$ cat config.mk
export PLATFORM = asap7
export DESIGN_NAME = grid_scanout
export DESIGN_NICKNAME = d
export VERILOG_FILES = /design/src/rtl/grid_scanout.sv
export SDC_FILE = /design/constraint.sdc
export NUM_CORES = 2
export LEC_CHECK = 0
export ABC_AREA = 1
export BUFFER_PORTS_ARGS = -buffer_cell BUFx2_ASAP7_75t_R
export CORE_ASPECT_RATIO = 0.5
export CORE_MARGIN = 2.5
export CORE_UTILIZATION = 35
export CORNER = WC
export DETAILED_ROUTE_END_ITERATION = 10
export HOLD_SLACK_MARGIN = 6.0
export SLEW_MARGIN = 20
export SYNTH_ARGS = -nofsm -noshare
export SYNTH_HDL_FRONTEND = slang
export SYNTH_SLANG_ARGS = --single-unit
export TNS_END_PERCENT = 5
$ cat constraint.sdc
# times in ps, capacitances in fF
create_clock -name clk -period 628 [get_ports clk]
set_clock_uncertainty 10 [all_clocks]
set_input_delay 31.4 -clock clk [delete_from_list [all_inputs] [get_ports clk]]
set_output_delay 31.4 -clock clk [all_outputs]
set_load 1 [all_outputs]
$ cat src/rtl/grid_scanout.sv
// grid_scanout: raster timing plus 2-stage scanout of a 1-bit cell grid.
// The grid is latched into a shadow copy at vblank start so frames never tear.
module grid_scanout #(
  parameter int          GRID_ROWS = 30,
  parameter int          GRID_COLS = 40,
  parameter int          CELL_SIZE = 8,
  parameter int          H_FP      = 16,
  parameter int          H_SYNC    = 32,
  parameter int          H_BP      = 32,
  parameter int          V_FP      = 4,
  parameter int          V_SYNC    = 4,
  parameter int          V_BP      = 12,
  parameter logic [23:0] FG_COLOR  = 24'hFFFFFF,
  parameter logic [23:0] BG_COLOR  = 24'h000000
) (
  input  logic                           clk,
  input  logic                           reset_n,
  input  logic                           pix_en,
  input  logic [GRID_ROWS*GRID_COLS-1:0] grid_ram,
  output logic [23:0]                    vid_rgb,
  output logic                           vid_de,
  output logic                           vid_hs,
  output logic                           vid_vs,
  output logic                           vblank_start
);

  localparam int N      = GRID_ROWS * GRID_COLS;
  localparam int H_ACT  = GRID_COLS * CELL_SIZE;
  localparam int V_ACT  = GRID_ROWS * CELL_SIZE;
  localparam int H_TOT  = H_ACT + H_FP + H_SYNC + H_BP;
  localparam int V_TOT  = V_ACT + V_FP + V_SYNC + V_BP;
  localparam int HW     = $clog2(H_TOT);
  localparam int VW     = $clog2(V_TOT);
  localparam int IW     = (N > 1) ? $clog2(N) : 1;
  localparam int CS_LOG = $clog2(CELL_SIZE);

  localparam logic [HW-1:0] H_LAST = HW'(H_TOT - 1);
  localparam logic [VW-1:0] V_LAST = VW'(V_TOT - 1);
  localparam logic [VW-1:0] V_SNAP = VW'(V_ACT);

  typedef struct packed {
    logic [IW-1:0] idx;
    logic          de;
    logic          hs;
    logic          vs;
  } s1_t;

  logic [HW-1:0] r_h;
  logic [VW-1:0] r_v;
  logic [N-1:0]  r_shadow;
  s1_t           r_s1;
  logic [23:0]   r_rgb;
  logic          r_de;
  logic          r_hs;
  logic          r_vs;
  logic          r_vb;

  int            w_h;
  int            w_v;
  s1_t           w_s1;
  logic          w_snap;

  always_comb begin
    w_h       = int'(r_h);
    w_v       = int'(r_v);
    w_s1      = '0;
    w_s1.de   = (w_h < H_ACT) && (w_v < V_ACT);
    w_s1.hs   = (w_h >= H_ACT + H_FP) && (w_h < H_ACT + H_FP + H_SYNC);
    w_s1.vs   = (w_v >= V_ACT + V_FP) && (w_v < V_ACT + V_FP + V_SYNC);
    // Index is only meaningful inside the active area; keep it 0 elsewhere.
    if (w_s1.de)
      w_s1.idx = IW'((w_v >> CS_LOG) * GRID_COLS + (w_h >> CS_LOG));
    w_snap    = (r_h == '0) && (r_v == V_SNAP);
  end

  always_ff @(posedge clk or negedge reset_n) begin
    if (!reset_n) begin
      r_h <= '0;
      r_v <= '0;
    end else if (pix_en) begin
      if (r_h == H_LAST) begin
        r_h <= '0;
        r_v <= (r_v == V_LAST) ? '0 : r_v + 1'b1;
      end else begin
        r_h <= r_h + 1'b1;
      end
    end
  end

  always_ff @(posedge clk or negedge reset_n) begin
    if (!reset_n) begin
      r_shadow <= '0;
      r_vb     <= 1'b0;
    end else begin
      r_vb <= 1'b0;
      if (pix_en && w_snap) begin
        r_shadow <= grid_ram;
        r_vb     <= 1'b1;
      end
    end
  end

  always_ff @(posedge clk or negedge reset_n) begin
    if (!reset_n) begin
      r_s1  <= '0;
      r_rgb <= '0;
      r_de  <= 1'b0;
      r_hs  <= 1'b0;
      r_vs  <= 1'b0;
    end else if (pix_en) begin
      r_s1  <= w_s1;
      r_rgb <= !r_s1.de ? 24'h0 :
               (r_shadow[r_s1.idx] ? FG_COLOR : BG_COLOR);
      r_de  <= r_s1.de;
      r_hs  <= r_s1.hs;
      r_vs  <= r_s1.vs;
    end
  end

  assign vid_rgb      = r_rgb;
  assign vid_de       = r_de;
  assign vid_hs       = r_hs;
  assign vid_vs       = r_vs;
  assign vblank_start = r_vb;

endmodule

# Yosys cells after proc, flatten, opt, wreduce, memory -nomap -nowiden
# Index checks and enable logic that the tools add are counted.
# W data, S select, Z words.
dict set report totals {
  reg_bits 1260
  word_cells 41
  out_inout_bits 28
  inputBits 1203
}
dict set report op_classes {
  n_eq_ne 3
  mul 1
  n_mux 8
  n_addsub 3
  n_lt_le_gt_ge 7
  reduce_logical 7
}
# cell n
set ops {}
lappend ops {{$mux W24} 2}
lappend ops {{$add A9 B1 Y9 const B} 2}
lappend ops {{$eq A9 B9 Y1 const B} 2}
lappend ops {{$lt A9 B8 Y1 const B} 2}
lappend ops {{$lt A9 B9 Y1 const B} 2}
lappend ops {{$mux W9} 2}
lappend ops {{$lt A11 B12 Y1 const B} 1}
lappend ops {{$add A11 B6 Y11} 1}
lappend ops {{$bmux W1 S11} 1}
lappend ops {{$mux W11} 1}
lappend ops {{$eq A9 B8 Y1 const B} 1}
lappend ops {{$ge A9 B8 Y1 const B} 1}
lappend ops {{$ge A9 B9 Y1 const B} 1}
lappend ops {{$logic_not A9 Y1} 1}
lappend ops {{$mul A6 B3 Y8 const B} 1}
lappend ops {{$logic_and A1 B1 Y1} 5}
lappend ops {{$mux W1} 2}
lappend ops {{$reduce_and A2 Y1} 1}

# Depth between registers and ports, before layout
dict set report logic_depth {
  word_depth 4
  ltp_mapped 16
  mapped_depth_nobuf 14
}

# Least setup slack after synthesis
# OpenSTA, ideal clock, no wires.
dict set report synth_path {
  path_type {register to register}
  startpoint {register r_v[6]}
  endpoint {register r_s1[12] (netlist name)}
  arrival_ps 505.0
  period_less_slack_ps 548.3
  t_required_ps 584.7
  n_path_buf 2
  stages_incl_launch_ff 12
  setup_time_ps 33.3
  slack_ps 79.7
  cell_sequence {DFFASRHQNx1 BUFx3 NOR2x1 NOR2x1 AND3x1 OA21x2 FAx1 INVx1 AND3x1 OR2x2 AO32x1 BUFx2}
}
dict set report synth_between {
  elab_chain_cells 3
  elab_cells_between_ends 5
  classes_between {add/sub: 1; mul: 1; order compare: 1; mux: 1; reduce/logical: 1}
}
# element line
set synth_rtl {}
lappend synth_rtl {{start, declared} 49} ;# logic [VW-1:0] r_v;
lappend synth_rtl {{start signal, assigned} 83} ;# r_v <= (r_v == V_LAST) ? '0 : r_v + 1'b1;
lappend synth_rtl {{$mul A6 B3 Y8 / $lt A9 B8 Y1 (equally long branches)} {72, 67}}
lappend synth_rtl {{$add A11 B6 Y11 / $logic_and A1 B1 Y1 (equally long branches)} {72, 67}}
lappend synth_rtl {{$mux W11 *} 71} ;# if (w_s1.de)
lappend synth_rtl {{end signal, assigned} 111} ;# r_s1 <= w_s1;
lappend synth_rtl {{end, declared} 51} ;# s1_t r_s1;
# Mark *: on every way between the ends. The rest lies on a longest branch, timed or not.
# A chain may end at the register's enable or synchronous reset.

# Worst setup path in the final report
dict set report layout_path {
  startpoint {register r_s1[3] (netlist name)}
  endpoint {register r_rgb[22] (netlist: vid_rgb[22])}
}
dict set report layout_between {
  elab_chain_cells 4
}
# element line
set layout_rtl {}
lappend layout_rtl {{$bmux W1 S11} 113} ;# (r_shadow[r_s1.idx] ? FG_COLOR : BG_COLOR);
lappend layout_rtl {{$mux W1 (not written as such)} 113}
lappend layout_rtl {{$mux W24} 113}
lappend layout_rtl {{$mux W24} 112} ;# r_rgb <= !r_s1.de ? 24'h0 :
lappend layout_rtl {{end signal, assigned} 112}
lappend layout_rtl {{end, declared} 52} ;# logic [23:0] r_rgb;
# Every way passes these cells. The select of a mux whose other input is x is not followed.

==> run_results.csv <==
group,metric,value,unit
run_status,status,"finished, violations left",
run_status,violations,"negative hold slack, negative setup slack",
yosys,ys_top_cells_by_area,"DFFASRHQNx1 (48%), AO21x1 (14%), NOR2x1 (12%), AOI21x1 (6.2%), OAI21x1 (4.7%)",
worst_setup_path,cp_max_fo,18,
detailed_routing,routedWlPerCell,2.84,um
yosys,synth_ff_type,"DFFASRHQNx1",
pwr,power_leakage,16700,nW
worst_setup_path,worstSetupStartpointType,"flip-flop",
sta,setup_violations,1,
place,io_buffer_count,1230,
worst_setup_path,critPathSlowestCell,"DFFASRHQNx1",
yosys,async_flop_share,1.00,
yosys,synth_cells,6569,
detailed_routing,drt-total-wl,38700,um
global_route,grt_start_max_net_pins,72,
cells_and_area,multiInputGateArea,437,um2
detailed_routing,ant_nets,0,
detailed_routing,drt_iter0_drc,1887,
die,row_count,137,
clock_network,path_clk_slew,23,ps
yosys,yosysWarnings,1,
place,dpl_cell_area,1120,um2
worst_setup_path,worstPathRequired,713,ps
cells_and_area,antenna_cells,0,
pwr,clkPwrFrac,0.261,
pwr,p_per_area,4490,nW/um2
global_route,m3_usage,0.269,
yosys,yosysMostFrequentCell,"AO21x1",
worst_setup_path,critPathTopFamily,"compound AO/OA/AOI/OAI gates",
worst_setup_path,critPathBufInv,4,
worst_setup_path,worstReg2RegStart,"r_s1[3]",
global_route,grt_busiest_layer,"M3",
yosys,syn_avg_cell_area,0.150,um2
yosys,synthXorXnorAreaFrac,0.00245,
worst_setup_path,crit_path_frequent_cell,"OAI21x1",
yosys,synth_simple_gate_area_frac,0.169,
pwr,p_sw,2.58,mW
cells_and_area,fillers,12700,
die,die_w,79.9,um
place,dp_hpwl,26900,um
cells_and_area,final_nets,14400,
hold_path,hold_end,"r_shadow[684]",
global_route,grt_overflow,0,
yosys,ys_seq_area_frac,0.477,
yosys,synth_area,982,um2
die,dieHeight,42.5,um
hold_path,hp-start,"grid_ram[684]",
yosys,synth_top_area_frac,0.477,
clock_network,clk_latency,141,ps
sta,clock.fmax,1530,MHz
sta,rsz0062_at_grt,"yes",
global_route,grt_pass1_wl,48700,um
clock_network,cts_tree,"done",
worst_setup_path,cp_slowest_stage_delay,99,ps
detailed_routing,route.detailed.drc,0,
cells_and_area,final-seq-area,469,um2
global_route,use_m4,0.0219,
clock_network,cts_sinks,1237,
die,core_area,2770,um2
sta,final-hold-violation-count,198,
pwr,swShare,0.393,
pwr,vdd_drop_max,2.92,mV
place,dp.cells,9318,
sta,period_needed,655,ps
sta,setup_slack,-27.4,ps
global_route,first_global_vias,75100,
yosys,ys_ff_latch,1237,
yosys,synth_cell_types,37,
place,gp_congestion,0.597,
yosys,yosysTopAreaCell,"DFFASRHQNx1",
worst_setup_path,path_class,"reg2reg",
yosys,synth_comb_area_leader,"compound AO/OA/AOI/OAI gates",
cells_and_area,final_area,1460,um2
hold_path,hold_depth,4,
worst_setup_path,arrival,740,ps
die,die_area,3390,um2
worst_setup_path,timing.critical_path.to_type,"flip-flop",
worst_setup_path,r2r_slack,-27,ps
pwr,pwr-share-comb,0.494,
sta,maxSlewHeadroom,0.265,
die,top_level_ports,1231,
run,maxCapViolations,0,
worst_setup_path,crit_path_cell_trace,"BUFx6f -> BUFx6f -> BUFx2 -> BUFx6f -> AO21x1 -> AOI21x1 -> OAI21x1 -> AOI21x1 -> OAI21x1 -> AOI21x1 -> NOR2x1 -> NOR2x1 -> NOR2x1 -> OAI21x1 -> NAND2x1 -> OAI21x1",
worst_setup_path,worstRegToRegCells,16,
cells_and_area,final_core_util,0.529,
cells_and_area,drive_above_1_share,0.479,
hold_path,min_path_type,"in2reg",
global_route,grt_usage,0.119,
detailed_routing,dr.pass1.iters,5,
detailed_routing,via_count,95200,
sta,period_share,1.04,
clock_network,h-tree-depth,3,
clock_network,root_buffer,"BUFx16f",
clock_network,clock_path_buffers,3,
sta,worst_slew_pin_slew,235,ps
clock_network,cts_buffers,69,
cells_and_area,final_cells,13600,
yosys,synth_compound_area_frac,0.273,
yosys,synthAdderAreaFrac,0.000623,
pwr,intPower,3.98,mW
detailed_routing,via_per_inst,6.99,
sta,slew_violations,0,
global_route,grt_util_m2,0.220,
sta,timing.hold.ws,-27.7,ps
worst_setup_path,r2r-end,"vid_rgb[22]",
cells_and_area,area_growth,49.0,%
pwr,seq_power_share,0.246,
yosys,synthTopCellsByCount,"AO21x1 (1612), NOR2x1 (1346), DFFASRHQNx1 (1237), AOI21x1 (526), OAI21x1 (392)",
die,start_util,0.355,
cell type report:
cell class | instances | share of cell area
inverters | 202 | 0.00650
tie cells | 1237 | 0.0370
well taps | 413 | 0.00823
repair buffers | 5839 | 0.303
multi-input cells | 4567 | 0.298
flip-flops and latches | 1237 | 0.320
clock inverters | 21 | 0.00193
clock buffers | 102 | 0.0245
cells by family after synthesis:
group                      Yosys count
and+or+nand+nor                   1879
buffers and inverters              764
other                                1
xor gates and xnor gates            15
adders and majority gates            3
AOI/OAI and AO/OA                 2670
DFF                               1237
per-layer routing:
metal	wire length, um	vias to the layer above
M5	3900	18
M3	20600	7461
M6	2	16
M2	10900	51900
M7	38	-
M1	-	33800
M4	3260	1984
registers in the layout (all words and copies together) (netlist names), 9 cells and up:
register and count:
r_s1 14, r_v 9, r_h 9, r_shadow 1200
stage by stage:
step,hold slack (ps),power (mW),TNS (ps),setup slack (ps)
floorplan,-6.85,3.78,0,79.7
global placement,54.8,4.53,-31.0,-31.0
detailed placement,53.8,4.54,-23.1,-23.1
CTS,-97.6,6.39,-16.2,-16.2
global route,-38.7,6.78,-114,-50.2
finish,-27.7,6.58,-27.4,-27.4
layout by cell type (no fill, tap or decap), types with 55 or more instances in the layout:
cell,Yosys,routed
BUFx3,113,83
NAND2x1,200,199
OA21x2,56,56
OAI21x1,392,392
BUFx6f,23,134
INVx1,198,193
OR2x2,55,55
AND2x2,219,218
AO21x1,1612,1612
NOR2x1,1346,1346
BUFx24,0,71
TIEHIx1,1,1237
DFFASRHQNx1,1237,1237
BUFx2,266,5557
AOI21x1,526,526
power groups by stage:
stage	logic, mW	registers (mW)	clock network, mW
6_report	3.25	1.62	1.72
4_1_cts	3.06	1.62	1.72
5_1_grt	3.39	1.62	1.77
3_3_place_gp	2.88	1.65	0
3_5_place_dp	2.88	1.65	0
2_1_floorplan	2.13	1.65	0
timing repair:
item / CTS / global route
endpoints found under the setup margin: 1 / 60
setup buffers: 6 / 3
pin swaps: 15 / 9
hold buffers: 1893 / 2271
hold endpoints to repair: 1301 / 1208
gates cloned: 2 / 1
how the worst max path moves through the flow:
stage             from           to  slack (ps)  cells after the start
4_1_cts        r_s1[3]  vid_rgb[22]         -16                     14
6_report       r_s1[3]  vid_rgb[22]         -27                     16
3_3_place_gp   r_s1[3]  vid_rgb[22]         -31                     14
3_5_place_dp   r_s1[3]  vid_rgb[22]         -23                     14
2_1_floorplan   r_v[6]     r_s1[12]          80                     11
5_1_grt        r_s1[3]  vid_rgb[22]         -50                     15
worst register-to-register path: stages (launching register included):
cell,delay [ps]
DFFASRHQNx1,99
BUFx6f,45
BUFx6f,38
BUFx2,37
BUFx6f,41
AO21x1,60
AOI21x1,25
OAI21x1,23
AOI21x1,26
OAI21x1,24
AOI21x1,34
NOR2x1,34
NOR2x1,35
NOR2x1,27
OAI21x1,22
NAND2x1,20
OAI21x1,19
No activity file was read; power rests on OpenSTA's default activity.
